$ cat src/rtl/ifmap_framer_pkg.sv
// Shared FSM state type and tagged-word bit positions for the IFMap row framer.
package ifmap_framer_pkg;

  typedef enum logic [1:0] {
    IDLE   = 2'd0,
    STREAM = 2'd1,
    DRAIN  = 2'd2
  } state_t;

  function automatic int START_BIT(input int data_width);
    return data_width + 1;
  endfunction

  function automatic int END_BIT(input int data_width);
    return data_width;
  endfunction

endpackage

$ cat src/rtl/sync_fifo_showahead.sv
// Show-ahead synchronous FIFO, any DEPTH >= 2; data visible one cycle after push.
// Push is dropped when full and pop when empty; rdata reads 0 while empty.
module sync_fifo_showahead #(
  parameter int WIDTH      = 10,
  parameter int DEPTH      = 8,
  parameter int ADDR_WIDTH = 3
) (
  input  logic                  clk,
  input  logic                  rst,
  input  logic                  push,
  input  logic [WIDTH-1:0]      wdata,
  input  logic                  pop,
  output logic [WIDTH-1:0]      rdata,
  output logic                  full,
  output logic                  empty,
  output logic [ADDR_WIDTH:0]   count
);

  localparam logic [ADDR_WIDTH-1:0] LAST_PTR = ADDR_WIDTH'(DEPTH - 1);
  localparam logic [ADDR_WIDTH:0]   FULL_CNT = (ADDR_WIDTH + 1)'(DEPTH);

  logic [WIDTH-1:0]      mem [DEPTH];
  logic [ADDR_WIDTH-1:0] wptr;
  logic [ADDR_WIDTH-1:0] rptr;
  logic                  push_en;
  logic                  pop_en;

  assign full    = (count == FULL_CNT);
  assign empty   = (count == '0);
  assign push_en = push && !full;
  assign pop_en  = pop && !empty;
  assign rdata   = empty ? '0 : mem[rptr];

  always_ff @(posedge clk) begin
    if (push_en) mem[wptr] <= wdata;
  end

  // Explicit wrap so non-power-of-two depths work.
  always_ff @(posedge clk or negedge rst) begin
    if (!rst) begin
      wptr  <= '0;
      rptr  <= '0;
      count <= '0;
    end else begin
      if (push_en) wptr <= (wptr == LAST_PTR) ? '0 : wptr + 1'b1;
      if (pop_en)  rptr <= (rptr == LAST_PTR) ? '0 : rptr + 1'b1;
      case ({push_en, pop_en})
        2'b10:   count <= count + 1'b1;
        2'b01:   count <= count - 1'b1;
        default: count <= count;
      endcase
    end
  end

endmodule

$ cat src/rtl/ifmap_row_framer.sv
// Tags activation words with start/end-of-row flags and buffers them for the PE.
// Optional pop counter output words_sent is enabled by IFMAP_FRAMER_CNT_EN.
module ifmap_row_framer
  import ifmap_framer_pkg::*;
#(
  parameter int DATA_WIDTH    = 8,
  parameter int DEPTH         = 8,
  parameter int ADDR_WIDTH    = 3,
  parameter int ROW_LEN_WIDTH = 5
) (
  input  logic                     clk,
  input  logic                     rst,
  input  logic                     start,
  input  logic [ROW_LEN_WIDTH-1:0] row_len_in,
  input  logic [ROW_LEN_WIDTH-1:0] num_rows_in,
  input  logic [DATA_WIDTH-1:0]    din,
  input  logic                     din_valid,
  output logic                     din_ready,
  output logic [DATA_WIDTH+1:0]    dout,
  output logic                     valid,
  input  logic                     ren,
  output logic                     busy,
  output logic                     done
`ifdef IFMAP_FRAMER_CNT_EN
  ,
  output logic [15:0]              words_sent
`endif
);

  localparam int SB = START_BIT(DATA_WIDTH);
  localparam int EB = END_BIT(DATA_WIDTH);
  localparam logic [ROW_LEN_WIDTH-1:0] RL_ONE = ROW_LEN_WIDTH'(1);

  state_t                   state, state_nxt;
  logic [ROW_LEN_WIDTH-1:0] row_len, num_rows, col, row;
  logic                     cfg_load, push, full, empty;
  logic                     start_flag, end_flag, last_row;
  logic [DATA_WIDTH+1:0]    wdata;
  logic [ADDR_WIDTH:0]      count;

  assign start_flag = (col == '0);
  assign end_flag   = (col == row_len - RL_ONE);
  assign last_row   = (row == num_rows - RL_ONE);
  assign push       = din_valid && din_ready;
  assign valid      = !empty;
  assign busy       = (state != IDLE);

  always_comb begin
    wdata                 = '0;
    wdata[SB]             = start_flag;
    wdata[EB]             = end_flag;
    wdata[DATA_WIDTH-1:0] = din;
  end

  always_ff @(posedge clk or negedge rst) begin
    if (!rst) state <= IDLE;
    else      state <= state_nxt;
  end

  always_comb begin
    state_nxt = state;
    din_ready = 1'b0;
    cfg_load  = 1'b0;
    case (state)
      IDLE: begin
        if (start && row_len_in != '0) begin
          cfg_load  = 1'b1;
          state_nxt = (num_rows_in == '0) ? DRAIN : STREAM;
        end
      end
      STREAM: begin
        din_ready = !full;
        if (din_valid && !full && end_flag && last_row) state_nxt = DRAIN;
      end
      DRAIN: begin
        if (count == '0) state_nxt = IDLE;
      end
      default: state_nxt = IDLE;
    endcase
  end

  always_ff @(posedge clk or negedge rst) begin
    if (!rst) begin
      row_len  <= '0;
      num_rows <= '0;
      col      <= '0;
      row      <= '0;
      done     <= 1'b0;
    end else begin
      done <= (state == DRAIN) && (count == '0);
      if (cfg_load) begin
        row_len  <= row_len_in;
        num_rows <= num_rows_in;
        col      <= '0;
        row      <= '0;
      end else if (push) begin
        if (end_flag) begin
          col <= '0;
          row <= row + RL_ONE;
        end else begin
          col <= col + RL_ONE;
        end
      end
    end
  end

`ifdef IFMAP_FRAMER_CNT_EN
  always_ff @(posedge clk or negedge rst) begin
    if (!rst)                                       words_sent <= '0;
    else if (cfg_load)                              words_sent <= '0;
    else if (ren && valid && words_sent != 16'hFFFF) words_sent <= words_sent + 16'd1;
  end
`endif

  sync_fifo_showahead #(
    .WIDTH      (DATA_WIDTH + 2),
    .DEPTH      (DEPTH),
    .ADDR_WIDTH (ADDR_WIDTH)
  ) u_fifo (
    .clk   (clk),
    .rst   (rst),
    .push  (push),
    .wdata (wdata),
    .pop   (ren),
    .rdata (dout),
    .full  (full),
    .empty (empty),
    .count (count)
  );

endmodule

$ cat config.mk
export PLATFORM = ihp-sg13g2
export DESIGN_NAME = ifmap_row_framer
export DESIGN_NICKNAME = d
export VERILOG_FILES = /design/src/rtl/ifmap_framer_pkg.sv /design/src/rtl/sync_fifo_showahead.sv /design/src/rtl/ifmap_row_framer.sv
export SDC_FILE = /design/constraint.sdc
export NUM_CORES = 1
export LEC_CHECK = 0
export ABC_AREA = 1
export ABC_CLOCK_PERIOD_IN_PS = 1100
export BUFFER_PORTS_ARGS = -buffer_cell sg13g2_buf_2
export CORE_MARGIN = 25
export CORE_UTILIZATION = 54
export CTS_CLUSTER_SIZE = 4
export DETAILED_ROUTE_END_ITERATION = 10
export GPL_TIMING_DRIVEN = 0
export PLACE_DENSITY_LB_ADDON = 0.3
export SETUP_SLACK_MARGIN = 0.3
export SYNTH_ARGS = -nofsm -noshare
export SYNTH_HDL_FRONTEND = slang
export SYNTH_SLANG_ARGS = --single-unit
$ cat constraint.sdc
create_clock -name clk -period 1.1 [get_ports clk]
set_input_delay 0.165 -clock clk [delete_from_list [all_inputs] [get_ports clk]]
set_output_delay 0.165 -clock clk [all_outputs]
set_load 0.05 [all_outputs]
==> qor.txt, run 1 <==
Fillcell total: 406
Vias in the first global route: 5940
Root buf cell: buf_4
Max Slew Vio Count: 0
N_taps: 0
Ys flop type: dfrbpq_1
Crit end category: output port
Switching power: 0.00783 W
Hold crit path type: in -> async
Min Clock Period, post-route: 1.68 ns
Max stage delay on crit path: 0.20 ns
Post-DP HPWL: 16.8 mm
Most frequent CP cell: buf_8
Antenna violations before repair: 0
Post-Synthesis Cells: 639
Worst Setup SP: u_fifo.rptr[0]
Max-fanout violation count: 1
Max stage delay cell, worst path: dfrbpq_2
Fin. Hold Viols: 0
Crit path required time: 0.94 ns
Via density: 7.15
Register Area: 0.00555 mm2
Synth warnings: 1
Fin crit share: 1.53
Largest net degree at the start of global routing: 17
RR Startpoint: u_fifo.count[1]
Overall die height: 187 um
Dominant cells by area after synthesis: dfrbpq_1 (55%), nand2_1 (9.6%), o21ai_1 (8.5%), nand3_1 (5.0%), nand2b_1 (3.8%)
Vias: 6890
TritonCTS clock tree: done
Share of layout cells above drive strength 1: 0.344
Htree depth: 5
Worst endpoint data arrival time: 1.51 ns
Tot Pwr: 0.0230 W
Fin nets: 973
Worst Path Max Fanout: 8
Row Count: 35
Initial Utilization: 0.561
Netlist Area Pre-Place: 0.0101 mm2
I/O pin cnt: 37
Clock buffer count from CTS: 49
First-pass GRT wire length: 45.5 mm
Clock sinks: 113
Sw frac: 0.340
WL final: 38.0 mm
Comb power frac: 0.447
DRT antenna net count: 0
Internal power: 0.0152 W
Slew margin rel.: 0.867
Tot GR Track Use: 0.119
Cell Chain, Critical Path: buf_8 -> nand2_2 -> inv_4 -> buf_8 -> buf_16 -> a22oi_1 -> nand3_1 -> and3_2 -> buf_8
Startpoint types: flip-flop
Failing checks: fanout limit, setup timing
Drt first pass iters: 5
PwrDens: 1440 mW/mm2
Hold_ws: 0.0434 ns
Most area-hungry cell type in the Yosys netlist: dfrbpq_1
Clk pwr share: 0.166
Max clock buf depth: 3
Die X-Extent: 187 um
Worst Tran Pin Value: 0.334 ns
GPL Wtd Cong: 0.479
Worst-case clock skew: 0.0151 ns
Maximum VDD drop: 0.0332 V
Post-DR wirelength/cell: 39.5 um
Flops & latches, synth: 113
Seq/Total Area, Yosys: 0.547
Status: finished, violations left
Unique cell type count in the Yosys netlist: 29
Synth top area share: 0.547
N_diodes: 0
Sequential Power Share: 0.388
CP delay by family, top: buffers and inverters
Leak: 337 nW
Finish-stage setup viols: 121
Area growth syn-to-layout: 57.5%
Dpl ws: -0.561 ns
Die area: 0.0349 mm2
RSZ-0062 raised after global routing: true
Later-pin clock latency in the skew report: 0.44 ns
CP Class: reg -> out
Core Box Area: 0.0180 mm2
Area of the multi-input gates: 0.00439 mm2
Bufs and invs on worst path: 5
I/O Buffers: 36
Setup slack after layout: -0.579 ns
Mean Syn Cell Area: 15.8 um2
Grt ovf: 0
Initial DRC count: 789
Post-route DRC: 0
Clock-pin slew on the worst setup and hold paths: 0.05 ns
Fmax: 596 MHz
Total of max-cap violations: 0
cell families (layout without fill, tap and decap cells):
| family | Yosys count | count (layout) | synth area share |
|---|---|---|---|
| mux | 5 | 5 | 0.00896 |
| xor+xnor | 21 | 21 | 0.0301 |
| other cells | 1 | 80 | 0.000717 |
| compound gates | 125 | 125 | 0.114 |
| simple gates | 295 | 295 | 0.246 |
| buf+inv | 79 | 324 | 0.0536 |
| flops | 113 | 113 | 0.547 |
placed cells by master (no fill, tap or decap), types with 2 or more instances in the layout:
cell and n:
dfrbpq_1 104, o21ai_1 95, buf_8 86, tiehi 80
nand2_2 70, nand2_1 68, nand3_1 56, buf_1 55
inv_1 47, buf_2 43, nand2b_1 42, buf_4 38
buf_16 33, xnor2_1 19, nor2_2 13, a22oi_1 11
nor2_1 11, dlygate4sd3_1 11, and3_2 10, a21oi_2 10
dfrbpq_2 9, a21oi_1 8, nor2b_1 6, nor3_2 5
mux2_1 5, inv_4 4, inv_2 4, nor3_1 4
inv_8 3, nor2b_2 3, nand4_1 3, xor2_1 2
timing repair:
| item | in CTS | in global routing |
|---|---|---|
| hold buffers | 11 | 0 |
| endpoints found under the setup margin | 126 | 127 |
| setup buffers | 59 | 37 |
| pin swaps | 49 | 56 |
| hold endpoints to repair | 12 | 0 |
| resized for setup | 199 | 112 |
synthesized netlist by cell type, types with 7 or more instances:
cell	count
nand3_1	56
nand2b_1	42
o21ai_1	95
buf_1	28
xnor2_1	19
nor3_1	7
and3_1	11
nand2_1	134
a22oi_1	11
inv_1	41
nor2_1	19
a21oi_1	18
dfrbpq_1	113
metrics by stage:
stage,TNS [ns],std cells,util,instance area (um2)
2_1_floorplan,0,718,-,11100
3_3_place_gp,-3.77,754,0.635,11500
3_5_place_dp,-47.27,792,0.651,11700
4_1_cts,-29.61,926,0.818,14800
5_1_grt,-55.56,963,0.884,15900
6_report,-47.02,963,0.884,15900
flip-flops by register name, indices dropped and copies added (netlist names):
register,count
col,5
done,1
num_rows,5
row,5
row_len,5
state,2
u_fifo.count,4
u_fifo.mem,80
u_fifo.rptr,3
u_fifo.wptr,3
area by class of cell:
class | instances | share of cell area
multi-input cells | 446 | 0.275
inverters | 43 | 0.0189
tie cells | 80 | 0.0364
clock buffers | 49 | 0.0537
clock inverters | 15 | 0.00512
flip-flops and latches | 113 | 0.348
repair buffers | 181 | 0.214
plain buffers | 36 | 0.0482
per-layer routing:
metal	global-route usage	wire, um	vias to the layer above
Metal1	-	-	2756
Metal2	0.314	16800	3325
Metal3	0.160	14400	785
Metal4	0.0215	6760	24
Metal5	0	128	-
power groups by stage:
stage | sequential (W) | clock [W] | combinational [W]
3_3_place_gp | 0.00864 | 0 | 0.00558
6_report | 0.00892 | 0.00381 | 0.0103
3_5_place_dp | 0.00870 | 0 | 0.00598
5_1_grt | 0.00900 | 0.00395 | 0.0107
4_1_cts | 0.00865 | 0.00352 | 0.00828
2_1_floorplan | 0.00852 | 0 | 0.00445
path summary, 6_finish.rpt:
path,depth (start not counted),to,slack [ns]
min in group clk,4,u_fifo.rptr[0],0.08
min,2,u_fifo.count[3],0.04
max reg2reg,13,u_fifo.mem[3][0],-0.54
max in group asynchronous,4,u_fifo.wptr[1],0.53
max,9,dout[6],-0.58
min reg2reg,2,u_fifo.mem[4][4],0.30
Note: power is estimated with default switching activity, not from simulation.
==> run 2, diff against run 1 <==
--- a/config.mk
+++ b/config.mk
@@ -8,11 +8,12 @@
 export ABC_AREA = 1
 export ABC_CLOCK_PERIOD_IN_PS = 1100
 export BUFFER_PORTS_ARGS = -buffer_cell sg13g2_buf_2
+export CORE_ASPECT_RATIO = 1.2
 export CORE_MARGIN = 25
 export CORE_UTILIZATION = 54
 export CTS_CLUSTER_SIZE = 4
 export DETAILED_ROUTE_END_ITERATION = 10
-export GPL_TIMING_DRIVEN = 0
+export GPL_TIMING_DRIVEN = 1
 export PLACE_DENSITY_LB_ADDON = 0.3
 export SETUP_SLACK_MARGIN = 0.3
 export SYNTH_ARGS = -nofsm -noshare
==> run 2 against run 1 <==
  * The run still ends with fanout limit, setup timing unresolved
  * First-iteration DRC count down 12%
  * Critical path depth up 3
  * Design area down 0.28%
  * Clock power up 64%
  * Power up 5.3%
  * Combinational power down 12%
  * Maximum frequency up 12%
  * Die area up 0.16%
  * Worst hold slack worse by 0.0044 ns
  * Sequential power about the same
  * Critical path type is now reg -> reg
==> qor.txt, run 2 (synthesis results as in run 1) <==
Hold_ws: 0.0390 ns (-0.00435 ns)
Worst r2r path cells: 12 (-1)
Finish-stage setup viols: 113 (-6.6%)
Htree depth: 5 (unchanged)
Post-DR wirelength/cell: 33.8 um (-14%)
R2R Setup Slk: -0.40 ns (+0.14 ns)
Tot Pwr: 0.0242 W (+5.3%)
Min Clock Period, post-route: 1.50 ns (-0.180 ns)
Fmax: 667 MHz (+12%)
Placed Area: 0.0119 mm2 (+1.4%)
I/O Buffers: 36 (unchanged)
Drt first pass iters: 5 (unchanged)
Status: finished, violations left
Vias in the first global route: 5501 (-7.4%)
Vias: 6372 (-7.5%)
Post-route DRC: 0 (unchanged)
Clock buffer count from CTS: 49 (unchanged)
Biggest register: u_fifo.mem
RR Startpoint: row_len[0]
Commonest non-fill, non-tap cell in the layout: dfrbpq_1
Fin area: 0.0159 mm2 (-0.28%)
Hold crit path type: in -> async
I/O pin cnt: 37 (unchanged)
Clock-pin slew on the worst setup and hold paths: 0.03 ns (-0.02 ns)
Via density: 6.69 (-6.5%)
CP Capture Point: state[1]
Initial Utilization: 0.553 (-0.00895)
R2R Path End: state[1]
DRT antenna net count: 0 (unchanged)
Max clock buf depth: 3 (unchanged)
Fin crit share: 1.36 (-0.163)
Row Count: 39 (+11%)
Startpoint types: flip-flop
Crit end category: flip-flop
Tot GR Track Use: 0.0974 (-0.0215)
RSZ-0062 raised after global routing: true
Leak: 351 nW (+4.3%)
GPL Wtd Cong: 0.508 (+5.9%)
First-pass GRT wire length: 38.9 mm (-14%)
Clock sinks: 113 (unchanged)
CP Class: reg -> reg
N_diodes: 0 (unchanged)
Fin. Hold Viols: 0 (unchanged)
Max-fanout violation count: 1 (unchanged)
Worst Setup SP: row_len[0]
Largest net degree at the start of global routing: 17 (unchanged)
Initial DRC count: 693 (-12%)
Core Box Area: 0.0183 mm2 (+1.6%)
Max Slew Vio Count: 0 (unchanged)
Die area: 0.0350 mm2 (+0.16%)
Grt ovf: 0 (unchanged)
Final Instance Count excl. Fillers: 953 (-1.0%)
Die X-Extent: 175 um (-6.4%)
N_taps: 0 (unchanged)
WL final: 32.3 mm (-15%)
Root buf cell: buf_8
Crit path required time: 1.33 ns (+0.39 ns)
Overall die height: 200 um (+7.0%)
Worst Path Max Fanout: 4 (-4)
TritonCTS clock tree: done
Maximum VDD drop: 0.0251 V (-24%)
Placed Instances: 815 (+2.9%)
Antenna violations before repair: 0 (unchanged)
Largest register FFs: 80 (unchanged)
Commonest cells after routing, fill and taps aside: dfrbpq_1 (102), o21ai_1 (95), buf_8 (94)
Fin nets: 962 (-1.1%)
Area growth syn-to-layout: 57.0%
Total of max-cap violations: 0 (unchanged)
Worst Tran Pin Value: 0.283 ns (-0.0509 ns)
PwrDens: 1520 mW/mm2 (+5.6%)
Later-pin clock latency in the skew report: 0.37 ns (-0.07 ns)
Post-DP HPWL: 14.7 mm (-13%)
Final Util: 0.868 (-0.0166)
Share of layout cells above drive strength 1: 0.325 (-0.0184)
Failing checks: fanout limit, setup timing
Slew margin rel.: 0.887 (+0.0203)
Worst-case clock skew: 0.0131 ns (-0.00201 ns)
Setup slack after layout: -0.399 ns (+0.180 ns)
Worst endpoint data arrival time: 1.73 ns (+0.22 ns)
==> run 2: timing repair <==
item,4_1_cts,5_1_grt
endpoints found under the setup margin,127,127
hold endpoints to repair,7,0
pin swaps,24,40
gates resized for setup,129,96
setup buffers,37,29
hold buffers,7,0
==> run 2: routing by layer <==
metal	wire (um)	part of all wire	track usage
Metal2	16500	0.51	0.281
Metal3	10900	0.34	0.123
Metal5	16	0.00050	0
Metal4	4850	0.15	0.00620
==> run 2: report_power, final <==
group	total, W	internal [W]	switching (W)
Combinational	0.00904	0.00437	0.00468
Clock	0.00625	0.00436	0.00189
Sequential	0.00894	0.00801	0.000934
==> run 2: worst min path at each step <==
stage                      from          endpoint  slack, ns  cells after the start
2_1_floorplan               rst            col[0]       0.26                      0
3_3_place_gp   u_fifo.mem[1][1]  u_fifo.mem[1][1]       0.27                      2
3_5_place_dp   u_fifo.mem[4][2]  u_fifo.mem[4][2]       0.28                      2
4_1_cts                     rst   u_fifo.count[3]       0.02                      1
5_1_grt                     rst   u_fifo.count[3]       0.01                      1
6_report                    rst   u_fifo.count[0]       0.04                      1
==> run 2: cell type report <==
cell class	instances	area [um2]
tie cells	80	581
repair buffers	206	3530
fillers	467	2430
clock buffers	50	1510
inverters	43	285
clock inverters	15	81.6
flip-flops and latches	113	5560
multi-input cells	446	4350
==> run 2: stage by stage <==
stage                     setup slack [ns]  TNS [ns]
final                               -0.399    -25.31
after floorplan                  0.0000994         0
after detailed placement            -0.137     -4.39
after global placement             -0.0548     -1.41
after global routing                -0.462    -30.80
after CTS                           -0.347     -6.73
==> run 2: worst max-delay path, stage by stage, from the launching register on <==
cell and delay [ns]:
dfrbpq_2 0.20, buf_2 0.08, o21ai_1 0.14, nand3_1 0.15
nand2_2 0.05, nand3_1 0.13, nor2b_2 0.11, buf_2 0.12
buf_1 0.09, nand2_2 0.05, nand2_2 0.05, nand3_1 0.10
nor2b_1 0.09
==> run 3, diff against run 2 <==
--- a/config.mk
+++ b/config.mk
@@ -11,6 +11,7 @@
 export CORE_ASPECT_RATIO = 1.2
 export CORE_MARGIN = 25
 export CORE_UTILIZATION = 54
+export CTS_CLUSTER_DIAMETER = 50
 export CTS_CLUSTER_SIZE = 4
 export DETAILED_ROUTE_END_ITERATION = 10
 export GPL_TIMING_DRIVEN = 1
@@ -18,4 +19,5 @@
 export SETUP_SLACK_MARGIN = 0.3
 export SYNTH_ARGS = -nofsm -noshare
 export SYNTH_HDL_FRONTEND = slang
+export SYNTH_HIERARCHICAL = 1
 export SYNTH_SLANG_ARGS = --single-unit
==> run 3 against run 2 <==
  * The run still ends with fanout limit, setup timing unresolved
  * Clock skew fell by 0.0055 ns
  * Sequential power fell by 2%
  * Count of clock-buffer cells in the layout did not move
  * Critical path type is now reg -> out
==> qor.txt, run 3 <==
Status: finished, violations left
Failing checks: fanout limit, setup timing
Post-DR wirelength/cell: 28.2 um (-17%)
Max-fanout violation count: 1 (unchanged)
Later-pin clock latency in the skew report: 0.37 ns (about the same)
Startpoint types: flip-flop
Seq/Total Area, Yosys: 0.534 (-0.0132)
Maximum VDD drop: 0.0260 V (+3.4%)
Clock buffer count from CTS: 49 (unchanged)
Row Count: 39 (unchanged)
Post-route DRC: 0 (unchanged)
Worst Path Max Fanout: 7 (+3)
GPL Wtd Cong: 0.516 (+1.6%)
Post-DP HPWL: 15.2 mm (+3.1%)
Leak: 371 nW (+5.4%)
Biggest register: u_fifo/mem
Commonest non-fill, non-tap cell in the layout: nand2_1
Die X-Extent: 177 um (+0.88%)
Cell Chain, Critical Path: nor2_2 -> buf_2 -> buf_8 -> a22oi_1 -> nand3_1 -> and3_2 -> buf_8
Fin crit share: 1.34 (-0.0237)
Commonest cells after routing, fill and taps aside: nand2_1 (120), dfrbpq_1 (104), buf_8 (95)
Worst endpoint data arrival time: 1.31 ns (-0.42 ns)
Slew margin rel.: 0.890 (+0.00302)
Ys flop type: dfrbpq_1
Commonest cells post-synth: nand2_1 (146), dfrbpq_1 (113), o21ai_1 (91)
Initial DRC count: 616 (-11%)
Clock sinks: 113 (unchanged)
Flops & latches, synth: 113 (unchanged)
Total of max-cap violations: 0 (unchanged)
First-pass GRT wire length: 39.5 mm (+1.6%)
Initial Utilization: 0.560 (+0.00718)
N_taps: 0 (unchanged)
Vias: 6277 (-1.5%)
Setup slack after layout: -0.373 ns (+0.0260 ns)
Metal2 Wirelength: 15.2 mm (-8.1%)
Max Slew Vio Count: 0 (unchanged)
Register Area: 0.00555 mm2 (about the same)
Count leader, synth: nand2_1
Crit end category: output port
N_diodes: 0 (unchanged)
Vias in the first global route: 5735 (+4.3%)
CP delay by family, top: simple AND/OR/NAND/NOR gates
Die area: 0.0356 mm2 (+1.8%)
Share of layout cells above drive strength 1: 0.299 (-0.0264)
Crit path required time: 0.94 ns (-0.39 ns)
Worst-case clock skew: 0.00766 ns (-0.00546 ns)
Grt ovf: 0 (unchanged)
I/O pin cnt: 37 (unchanged)
WL Metal3: 9.37 mm (-14%)
Bufs and invs on worst path: 3 (unchanged)
Most area-hungry cell type in the Yosys netlist: dfrbpq_1
Fillcell total: 556 (+19%)
Antenna violations before repair: 0 (unchanged)
Drt first pass iters: 5 (unchanged)
I/O Buffers: 36 (unchanged)
Max clock buf depth: 3 (unchanged)
Fin. Hold Viols: 0 (unchanged)
Largest net degree at the start of global routing: 17 (unchanged)
Hold crit path type: in -> reg
DRT antenna net count: 0 (unchanged)
WL Metal4: 3.23 mm (-33%)
Worst Tran Pin Value: 0.276 ns (-0.00757 ns)
Synth warnings: 4 (+3)
Unique cell type count in the Yosys netlist: 30 (+3.4%)
Via density: 6.36 (-4.9%)
Fmax: 679 MHz (+1.8%)
Overall die height: 202 um (+0.92%)
Hold_ws: 0.0413 ns (+0.00230 ns)
Netlist Area Pre-Place: 0.0104 mm2 (+2.5%)
Htree depth: 5 (unchanged)
Dominant cells by area after synthesis: dfrbpq_1 (53%), nand2_1 (10%), o21ai_1 (8.0%), nand3_1 (5.5%), nand2b_1 (3.7%)
Most frequent CP cell: buf_8
WL final: 27.8 mm (-14%)
TritonCTS clock tree: done
Synth top area share: 0.534 (-0.0132)
Finish-stage setup viols: 111 (-1.8%)
Largest register FFs: 80 (unchanged)
Placed Area: 0.0123 mm2 (+3.2%)
Fin area: 0.0155 mm2 (-2.8%)
Max stage delay on crit path: 0.23 ns (+0.03 ns)
CP Class: reg -> out
Max stage delay cell, worst path: dfrbpq_2
Clock-pin slew on the worst setup and hold paths: 0.03 ns (about the same)
RSZ-0062 raised after global routing: true
Area growth syn-to-layout: 48.9%
Fin nets: 996 (+3.5%)
Tot GR Track Use: 0.0958 (-0.00164)
Min Clock Period, post-route: 1.47 ns (-0.0260 ns)
Root buf cell: buf_8
Core Box Area: 0.0185 mm2 (+1.2%)
Area of the multi-input gates: 0.00447 mm2 (+2.7%)
PwrDens: 1520 mW/mm2 (about the same)
Mean Syn Cell Area: 15.4 um2 (-2.7%)
Post-Synthesis Cells: 673 (+5.3%)
[run 3: metrics by stage]
step / worst slack, ns / util / total power (W) / instances / setup TNS, ns
6_report: -0.373 / 0.834 / 0.0236 / 987 / -20.50
5_1_grt: -0.425 / 0.834 / 0.0245 / 987 / -29.61
4_1_cts: -0.350 / 0.809 / 0.0224 / 970 / -7.59
3_5_place_dp: -0.117 / 0.662 / 0.0148 / 871 / -4.33
3_3_place_gp: -0.0724 / 0.662 / 0.0145 / 871 / -1.43
2_1_floorplan: -0.0240 / - / 0.0130 / 752 / -0.590
[run 3: cell families after synthesis]
logic type      count (synthesis)  synth area share
simple gates                  327             0.268
compound gates                128             0.115
flops                         113             0.534
buf+inv                        88            0.0600
xor+xnor                       14            0.0196
mux                             2           0.00350
other cells                     1          0.000699
[run 3: report_power, final]
part | total (W) | internal, W | switching (W)
Sequential | 0.00880 | 0.00795 | 0.000850
Clock | 0.00611 | 0.00435 | 0.00176
Combinational | 0.00865 | 0.00410 | 0.00455
[run 3: timing repair]
action	4_1_cts	5_1_grt
setup buffers	31	17
pin swaps	25	20
hold endpoints to repair	3	0
resized for setup	138	46
cloned	0	0
endpoints found under the setup margin	127	126
hold buffers	3	0
[run 3: cell type report]
type	instances	share of cell area
Clock inverter	15	0.00528
Clock buffer	50	0.0978
Sequential cell	113	0.359
Timing Repair Buffer	204	0.188
Inverter	54	0.0228
Tie cell	80	0.0376
Multi-Input combinational cell	471	0.289
[run 3: layer usage]
metal | global-route usage | vias to the layer above | share of wire
Metal3 | 0.119 | 490 | 0.34
Metal4 | 0.00957 | 7 | 0.12
Metal5 | 0 | - | 0.0012
Metal2 | 0.271 | 2936 | 0.55
Metal1 | - | 2844 | -
[run 3: path summary, 6_finish.rpt]
| check | startpoint | endpoint | slack (ns) | cells after the start |
|---|---|---|---|---|
| setup / recovery | u_fifo/rptr[0] | dout[5] | -0.37 | 7 |
| min in group asynchronous | rst | num_rows[2] | 0.05 | 1 |
| hold / removal | row_len_in[1] | row_len[1] | 0.04 | 4 |
| hold reg to reg | u_fifo/mem[0][7] | u_fifo/mem[0][7] | 0.29 | 2 |
| max in group asynchronous | rst | col[2] | 0.73 | 2 |
| setup reg to reg | u_fifo/count[3] | u_fifo/count[3] | -0.24 | 15 |
[run 3: worst min-delay path: cells and delay by family]
family / cells / cell delay (ns)
AND/OR/NAND/NOR: 1 / 0.03
buffers and inverters: 2 / 0.14
AO/OA/AOI/OAI: 1 / 0.04
